$ cat config.mk
export PLATFORM = asap7
export DESIGN_NAME = mod_addsub_pipe_flat
export DESIGN_NICKNAME = d
export VERILOG_FILES = /design/src/rtl/mod_addsub_pipe_if.sv /design/src/rtl/mod_addsub_pipe.sv /design/src/flat_wrapper.sv
export SDC_FILE = /design/constraint.sdc
export NUM_CORES = 1
export LEC_CHECK = 0
export BUFFER_PORTS_ARGS = -buffer_cell BUFx4_ASAP7_75t_R
export CAP_MARGIN = 20
export CORE_MARGIN = 3
export CORE_UTILIZATION = 50
export CORNER = BC
export CTS_BUF_LIST = BUFx2_ASAP7_75t_R BUFx4_ASAP7_75t_R BUFx8_ASAP7_75t_R
export DETAILED_ROUTE_END_ITERATION = 6
export GPL_TIMING_DRIVEN = 0
export PLACE_DENSITY = 0.72
export SLEW_MARGIN = 25
export SYNTH_ARGS = -nofsm -noshare
export SYNTH_HDL_FRONTEND = slang
export SYNTH_SLANG_ARGS = --single-unit
$ cat constraint.sdc
# times in ps, capacitances in fF
create_clock -name clk -period 420 [get_ports clk]
set_input_delay 21 -clock clk [delete_from_list [all_inputs] [get_ports clk]]
set_output_delay 21 -clock clk [all_outputs]
set_load 3 [all_outputs]
$ cat src/rtl/mod_addsub_pipe_if.sv
// mod_addsub_pipe_if
//   Operand/result bundle for mod_addsub_pipe.
//   master : the operand producer (drives operands, mode, intt, hold; reads results)
//   slave  : the arithmetic block
//   Signals:
//     in_valid  operand qualifier
//     in_a      operand A, AH=[23:12], AL=[11:0]
//     in_b      operand B, BH=[23:12], BL=[11:0]
//     mode      0=K2, 1=K4, 2=D_ADD, 3=D_SUB
//     intt      0=NTT (BH delayed in K4), 1=INTT (BH undelayed)
//     hold      global pipeline freeze
//     out_valid result qualifier
//     out_sum   result word
interface mod_addsub_pipe_if;
  logic        in_valid;
  logic [23:0] in_a;
  logic [23:0] in_b;
  logic [1:0]  mode;
  logic        intt;
  logic        hold;
  logic        out_valid;
  logic [23:0] out_sum;

  modport master (
    output in_valid, in_a, in_b, mode, intt, hold,
    input  out_valid, out_sum
  );

  modport slave (
    input  in_valid, in_a, in_b, mode, intt, hold,
    output out_valid, out_sum
  );
endinterface

$ cat src/rtl/mod_addsub_pipe.sv
// mod_addsub_pipe
//   Pipelined modular add/subtract unit for lattice crypto butterflies.
//   Works either on two 12-bit Kyber lanes (modulus KQ) or on one 24-bit
//   Dilithium word (modulus DQ). Each result uses a single conditional
//   correction. In K4/NTT operation the high half of B is taken from a
//   BH_DLY-deep delay line.
//   Ports:
//     clk  rising-edge clock
//     rst  synchronous active-high reset (wins over hold)
//     bus  mod_addsub_pipe_if.slave (operands, mode, intt, hold, results)
//   Parameters:
//     KQ      lane modulus
//     DQ      word modulus
//     PIPE    register stages input->output (1 or 2)
//     BH_DLY  delay of BH in K4 NTT mode (0..15)
module mod_addsub_pipe #(
  parameter int KQ     = 3329,
  parameter int DQ     = 8380417,
  parameter int PIPE   = 2,
  parameter int BH_DLY = 6
) (
  input logic              clk,
  input logic              rst,
  mod_addsub_pipe_if.slave bus
);

  typedef enum logic [1:0] {
    MODE_K2   = 2'd0,
    MODE_K4   = 2'd1,
    MODE_DADD = 2'd2,
    MODE_DSUB = 2'd3
  } mode_t;

  localparam logic [12:0] KQ13 = 13'(KQ);
  localparam logic [24:0] DQ25 = 25'(DQ);

  // Single-correction reductions. Raw differences carry their borrow in the MSB.
  function automatic logic [11:0] red_add_k(input logic [12:0] s);
    return (s >= KQ13) ? 12'(s - KQ13) : s[11:0];
  endfunction

  function automatic logic [11:0] red_sub_k(input logic [12:0] d);
    return d[12] ? 12'(d + KQ13) : d[11:0];
  endfunction

  function automatic logic [23:0] red_add_d(input logic [24:0] s);
    return (s >= DQ25) ? 24'(s - DQ25) : s[23:0];
  endfunction

  function automatic logic [23:0] red_sub_d(input logic [24:0] d);
    return d[24] ? 24'(d + DQ25) : d[23:0];
  endfunction

  function automatic logic [23:0] reduce(input logic [1:0] m, input logic [12:0] hi,
                                         input logic [12:0] lo, input logic [24:0] w);
    logic [23:0] r;
    case (mode_t'(m))
      MODE_K2:   r = {red_add_k(hi), red_sub_k(lo)};
      MODE_K4:   r = {red_sub_k(hi), red_add_k(lo)};
      MODE_DADD: r = red_add_d(w);
      default:   r = red_sub_d(w);
    endcase
    return r;
  endfunction

  // ---------------- BH delay line (shifts on every non-hold cycle) ----------------
  logic [11:0] bhx_dly;

  if (BH_DLY == 0) begin : g_no_dly
    assign bhx_dly = bus.in_b[23:12];
  end else begin : g_dly
    logic [11:0] dl_q [BH_DLY];
    logic [11:0] dl_d [BH_DLY];

    always_comb begin
      for (int k = 0; k < BH_DLY; k++) dl_d[k] = dl_q[k];
      if (!bus.hold) begin
        dl_d[0] = bus.in_b[23:12];
        for (int k = 1; k < BH_DLY; k++) dl_d[k] = dl_q[k-1];
      end
    end

    always_ff @(posedge clk) begin
      if (rst) begin
        for (int k = 0; k < BH_DLY; k++) dl_q[k] <= '0;
      end else begin
        for (int k = 0; k < BH_DLY; k++) dl_q[k] <= dl_d[k];
      end
    end

    assign bhx_dly = dl_q[BH_DLY-1];
  end

  // ---------------- Stage 0: raw sums/differences (combinational) ----------------
  logic [11:0]        ah, al, bh, bl, bhx;
  logic signed [12:0] diff_hi, diff_lo;
  logic signed [24:0] diff_w;
  logic [12:0]        raw_hi_p0, raw_lo_p0;
  logic [24:0]        raw_w_p0;

  always_comb begin
    ah  = bus.in_a[23:12];
    al  = bus.in_a[11:0];
    bh  = bus.in_b[23:12];
    bl  = bus.in_b[11:0];
    bhx = bus.intt ? bh : bhx_dly;
    diff_lo = $signed({1'b0, ah})     - $signed({1'b0, al});
    diff_hi = $signed({1'b0, bhx})    - $signed({1'b0, ah});
    diff_w  = $signed({1'b0, bus.in_b}) - $signed({1'b0, bus.in_a});
    raw_hi_p0 = {1'b0, ah} + {1'b0, al};
    raw_lo_p0 = $unsigned(diff_lo);
    raw_w_p0  = {1'b0, bus.in_a} + {1'b0, bus.in_b};
    case (mode_t'(bus.mode))
      MODE_K4: begin
        raw_hi_p0 = $unsigned(diff_hi);
        raw_lo_p0 = {1'b0, al} + {1'b0, bl};
      end
      MODE_DSUB: raw_w_p0 = $unsigned(diff_w);
      default: ;
    endcase
  end

  // Source of the final (reducing) stage: stage-1 registers or stage 0 directly.
  logic        vld_src;
  logic [1:0]  mode_src;
  logic [12:0] hi_src, lo_src;
  logic [24:0] w_src;

  if (PIPE == 1) begin : g_pipe1
    assign vld_src  = bus.in_valid;
    assign mode_src = bus.mode;
    assign hi_src   = raw_hi_p0;
    assign lo_src   = raw_lo_p0;
    assign w_src    = raw_w_p0;
  end else begin : g_pipe2
    // ---------------- Stage 1: register raw values and mode ----------------
    logic        vld_p1_q, vld_p1_d;
    logic [1:0]  mode_p1_q, mode_p1_d;
    logic [12:0] hi_p1_q, hi_p1_d, lo_p1_q, lo_p1_d;
    logic [24:0] w_p1_q, w_p1_d;

    always_comb begin
      vld_p1_d  = vld_p1_q;
      mode_p1_d = mode_p1_q;
      hi_p1_d   = hi_p1_q;
      lo_p1_d   = lo_p1_q;
      w_p1_d    = w_p1_q;
      if (!bus.hold) begin
        vld_p1_d = bus.in_valid;
        if (bus.in_valid) begin
          mode_p1_d = bus.mode;
          hi_p1_d   = raw_hi_p0;
          lo_p1_d   = raw_lo_p0;
          w_p1_d    = raw_w_p0;
        end
      end
    end

    always_ff @(posedge clk) begin
      if (rst) begin
        vld_p1_q  <= 1'b0;
        mode_p1_q <= '0;
        hi_p1_q   <= '0;
        lo_p1_q   <= '0;
        w_p1_q    <= '0;
      end else begin
        vld_p1_q  <= vld_p1_d;
        mode_p1_q <= mode_p1_d;
        hi_p1_q   <= hi_p1_d;
        lo_p1_q   <= lo_p1_d;
        w_p1_q    <= w_p1_d;
      end
    end

    assign vld_src  = vld_p1_q;
    assign mode_src = mode_p1_q;
    assign hi_src   = hi_p1_q;
    assign lo_src   = lo_p1_q;
    assign w_src    = w_p1_q;
  end

  // ---------------- Output stage: reduce and register (stage PIPE) ----------------
  logic        vld_p2_q, vld_p2_d;
  logic [23:0] sum_p2_q, sum_p2_d;

  always_comb begin
    vld_p2_d = vld_p2_q;
    sum_p2_d = sum_p2_q;
    if (!bus.hold) begin
      vld_p2_d = vld_src;
      // out_sum only moves when a real result arrives; otherwise it keeps its last value.
      if (vld_src) sum_p2_d = reduce(mode_src, hi_src, lo_src, w_src);
    end
  end

  always_ff @(posedge clk) begin
    if (rst) begin
      vld_p2_q <= 1'b0;
      sum_p2_q <= '0;
    end else begin
      vld_p2_q <= vld_p2_d;
      sum_p2_q <= sum_p2_d;
    end
  end

  assign bus.out_valid = vld_p2_q;
  assign bus.out_sum   = sum_p2_q;

endmodule

$ cat src/flat_wrapper.sv
// flat-port wrapper written by rule: the top's interface ports become plain ports
module mod_addsub_pipe_flat 
#(
  parameter int KQ     = 3329,
  parameter int DQ     = 8380417,
  parameter int PIPE   = 2,
  parameter int BH_DLY = 6
)
  (clk, rst, bus_in_valid, bus_in_a, bus_in_b, bus_mode, bus_intt, bus_hold, bus_out_valid, bus_out_sum);
  mod_addsub_pipe_if bus_i ();
  input logic clk;
  input logic rst;
  input wire logic [$bits(bus_i.in_valid)-1:0] bus_in_valid;
  input wire logic [$bits(bus_i.in_a)-1:0] bus_in_a;
  input wire logic [$bits(bus_i.in_b)-1:0] bus_in_b;
  input wire logic [$bits(bus_i.mode)-1:0] bus_mode;
  input wire logic [$bits(bus_i.intt)-1:0] bus_intt;
  input wire logic [$bits(bus_i.hold)-1:0] bus_hold;
  output wire logic [$bits(bus_i.out_valid)-1:0] bus_out_valid;
  output wire logic [$bits(bus_i.out_sum)-1:0] bus_out_sum;
  assign bus_i.in_valid = bus_in_valid;
  assign bus_i.in_a = bus_in_a;
  assign bus_i.in_b = bus_in_b;
  assign bus_i.mode = bus_mode;
  assign bus_i.intt = bus_intt;
  assign bus_i.hold = bus_hold;
  assign bus_out_valid = bus_i.out_valid;
  assign bus_out_sum = bus_i.out_sum;
  mod_addsub_pipe #(.KQ(KQ), .DQ(DQ), .PIPE(PIPE), .BH_DLY(BH_DLY)) u_core (.clk(clk), .rst(rst), .bus(bus_i));
endmodule
==> metrics.csv <==
metric,value,unit
Diodes inserted,0,
Worst Setup Start Kind,flip-flop,
Design Power,1.80,mW
Crit. Startpoint,u_core.g_dly.dl_q[5][0],
Avg Inst Size Synth,0.123,µm²
DR WL M3,2220,µm
leakage,143,nW
fin cells,1821,
share of cells above drive strength 1,48.1,%
CP most frequent cell,MAJx2,
"Seq/Total Area, Yosys",22.9,%
Initial Utilization,51.4,%
RSZ-0062 raised after global routing,true,
Final nets,1733,
CP required,474,ps
minimum hold slack,3.19,ps
Max Fclk,2310,MHz
clk root buf,BUFx4,
Clock transition at path regs,15,ps
final core occ,56.2,%
die span in x,25.6,µm
"Async S/R FF share, synth",0,%
H-tree level count,4,
fillers,2014,
failing checks,setup timing,
WP buf/inv,3,
Tmin final,432,ps
final hold violations,0,
port buffer count,66,
worst vdd ir,0.00263,V
reg-to-reg critical path startpoint,u_core.g_dly.dl_q[5][0],
vias in the first global route,13100,
via count,15200,
WL M2,1870,µm
CP arrival,486,ps
post-synthesis register bit count,151,
Worst-Skew Late Latency,63,ps
placed instance count,1778,
Core Area,375,µm²
Final Cycle Share,103,%
Worst-Margin Slew,71.8,ps
Post-Synthesis Cells,1570,
status,finished with violations,
die area,656,µm²
DRC Markers,0,
Max-slew headroom,77.6,%
Max Buffers Root-to-Sink,2,
Die H,25.6,µm
"Slew Viols, Final",0,
YS warnings,1,
gp weighted congestion,0.609,
"Cell Area, Synth",192,µm²
maxcap violations,0,
Critical Path Fanout Max,3,
Hold Startpoint,bus_in_valid,
Synth Net Count,1637,
pwr dens,8560,nW/µm²
Clock Sinks,151,
Starting DRT DRC Count,380,
vias per cell,8.34,
WL/cell,2.69,µm
final wirelength,4900,µm
family with the most delay on the worst path,adder cells,
Post-synth top cells,"DFFHQNx1 (151), OA211x2 (141), BUFx2 (133)",
# IOs,80,
Synth top area share,22.9,%
drt pass-1 iters,4,
HPWL Detailed,3970,µm
Critical Path Max Stage Delay,45,ps
Synth Flop Type,DFFHQNx1,
pin count of the biggest net entering global routing,17,
DR WL M4,650,µm
Num CTS Buffers,17,
"area leader, netlist",DFFHQNx1,
largest cells by area after synthesis,"DFFHQNx1 (23%), XNOR2x2 (9.7%), OA211x2 (8.5%)",
crit path kind,flip-flop to flip-flop,
"critical path, cell by cell","OA211x2, INVx2, FAx1, FAx1, INVx1, FAx1, INVx1, MAJx2, MAJx2, MAJx2, MAJx2, MAJx2, MAJx2, FAx1, XNOR2x2, XNOR2x2, AND2x2, AO21x1, OA21x2",
area grow syn2layout,9.32,%
Hold WC Path Type,primary input to flip-flop,
setup TNS,-14.8,ps
# setup viols final,2,
post-route setup slack,-12.0,ps
first-pass GRT wire length,7320,µm
skew final,7.07,ps
Cell variety after synth,44,
critical path capture point type,flip-flop,
Tot GR Track Use,8.79,%
total gr overflow,0,
most common cell in the netlist,DFFHQNx1,
slowest CP cell,DFFHQNx1,
CTS tree,done,
Core Rows,71,
ANT nets after route,0,
layer usage:
layer | up-vias | GRT usage [%] | share of wire (%)
M7 | - | 0 | 0
M2 | 8323 | 20.9 | 38
M1 | 5706 | - | -
M5 | 0 | 2.24 | 3.0
M6 | 0 | 0 | 0
M3 | 1064 | 16.6 | 45
M4 | 86 | 3.02 | 13
cells by family after synthesis:
kind of cell             Yosys count  share of synthesized area [%]
flip-flops                       151                           22.9
adder cells (fa/ha/maj)           53                           4.07
buffers and inverters            267                           8.31
AO/OA/AOI/OAI                    485                           29.4
XOR/XNOR                         172                           14.4
AND/OR/NAND/NOR                  442                           21.0
report_power, final:
| part | leakage, nW | switching [mW] | total [mW] | internal (mW) |
|---|---|---|---|---|
| Sequential | 24.5 | 0.0286 | 0.616 | 0.587 |
| Combinational | 115 | 0.335 | 0.714 | 0.379 |
| Clock | 3.97 | 0.228 | 0.470 | 0.243 |
| Total | 143 | 0.591 | 1.80 | 1.21 |
layout make-up:
type / instances / area [µm²] / share of cell area, %
Multi-Input combinational cell: 1152 / 133 / 63.0
Timing Repair Buffer: 77 / 7.63 / 3.62
Clock buffer: 22 / 3.67 / 1.75
Tap cell: 142 / 4.14 / 1.97
Sequential cell: 151 / 44.0 / 20.9
Inverter: 128 / 5.63 / 2.67
Clock inverter: 10 / 1.85 / 0.880
Buffer: 139 / 11.0 / 5.21
final timing paths:
| check | to | slack [ps] | cells after the start |
|---|---|---|---|
| setup / recovery | u_core.g_pipe2.hi_p1_q[11] | -12 | 19 |
| hold / removal | u_core.g_pipe2.w_p1_q[20] | 3 | 4 |
| hold reg to reg | u_core.bus.out_sum[15] | 41 | 1 |
| setup reg to reg | u_core.g_pipe2.hi_p1_q[11] | -12 | 19 |
layout by cell type, fill, tap and decap left out, types with 5 or more instances in the layout:
cell type / synthesis / routed
OR3x1: 49 / 49
OA21x2: 59 / 59
DFFHQNx1: 151 / 151
AO32x1: 19 / 19
INVx1: 128 / 126
BUFx2: 133 / 136
OA31x2: 8 / 8
AOI21x1: 34 / 34
NAND2x1: 124 / 123
BUFx8: 0 / 20
OR2x2: 48 / 48
AO22x1: 11 / 11
OA211x2: 141 / 141
AND4x1: 15 / 15
OR5x1: 11 / 11
XNOR2x2: 117 / 117
AO221x1: 34 / 34
AO21x1: 112 / 112
BUFx4: 0 / 67
XOR2x2: 52 / 52
AND3x1: 58 / 58
NOR2x1: 27 / 27
OAI21x1: 24 / 24
FAx1: 12 / 12
BUFx3: 3 / 9
NAND3x1: 5 / 5
AND2x2: 72 / 72
AOI211x1: 21 / 21
OR4x1: 25 / 25
MAJx2: 41 / 41
through the flow:
step                instance area (µm²)  worst slack [ps]
CTS                                 210             -18.9
global placement                    204             -52.0
finish                              210             -12.0
floorplan                           193             -22.4
detailed placement                  204             -54.8
global route                        210             -28.2
sequential cells by signal, summed over array words and instances (netlist names):
register and count:
u_core.bus.out_valid 1, u_core.g_pipe2.w_p1_q 25, u_core.g_pipe2.lo_p1_q 13, u_core.g_dly.dl_q 72, u_core.bus.out_sum 24, u_core.g_pipe2.hi_p1_q 13, u_core.g_pipe2.vld_p1_q 1, u_core.g_pipe2.mode_p1_q 2
tightest hold or removal path, cell delays in order:
cell     delay, ps
BUFx4           19
AND2x2          16
NAND2x1         12
OAI21x1          7
what timing repair did:
item                                    in CTS  in global routing
endpoints found under the setup margin       1                  3
gates resized for setup                      0                  1
hold buffers                                 4                  1
setup buffers                                1                  5
endpoints found under the hold margin        6                  1
pin swaps                                    1                  6
(Power assumes the default switching activity.)
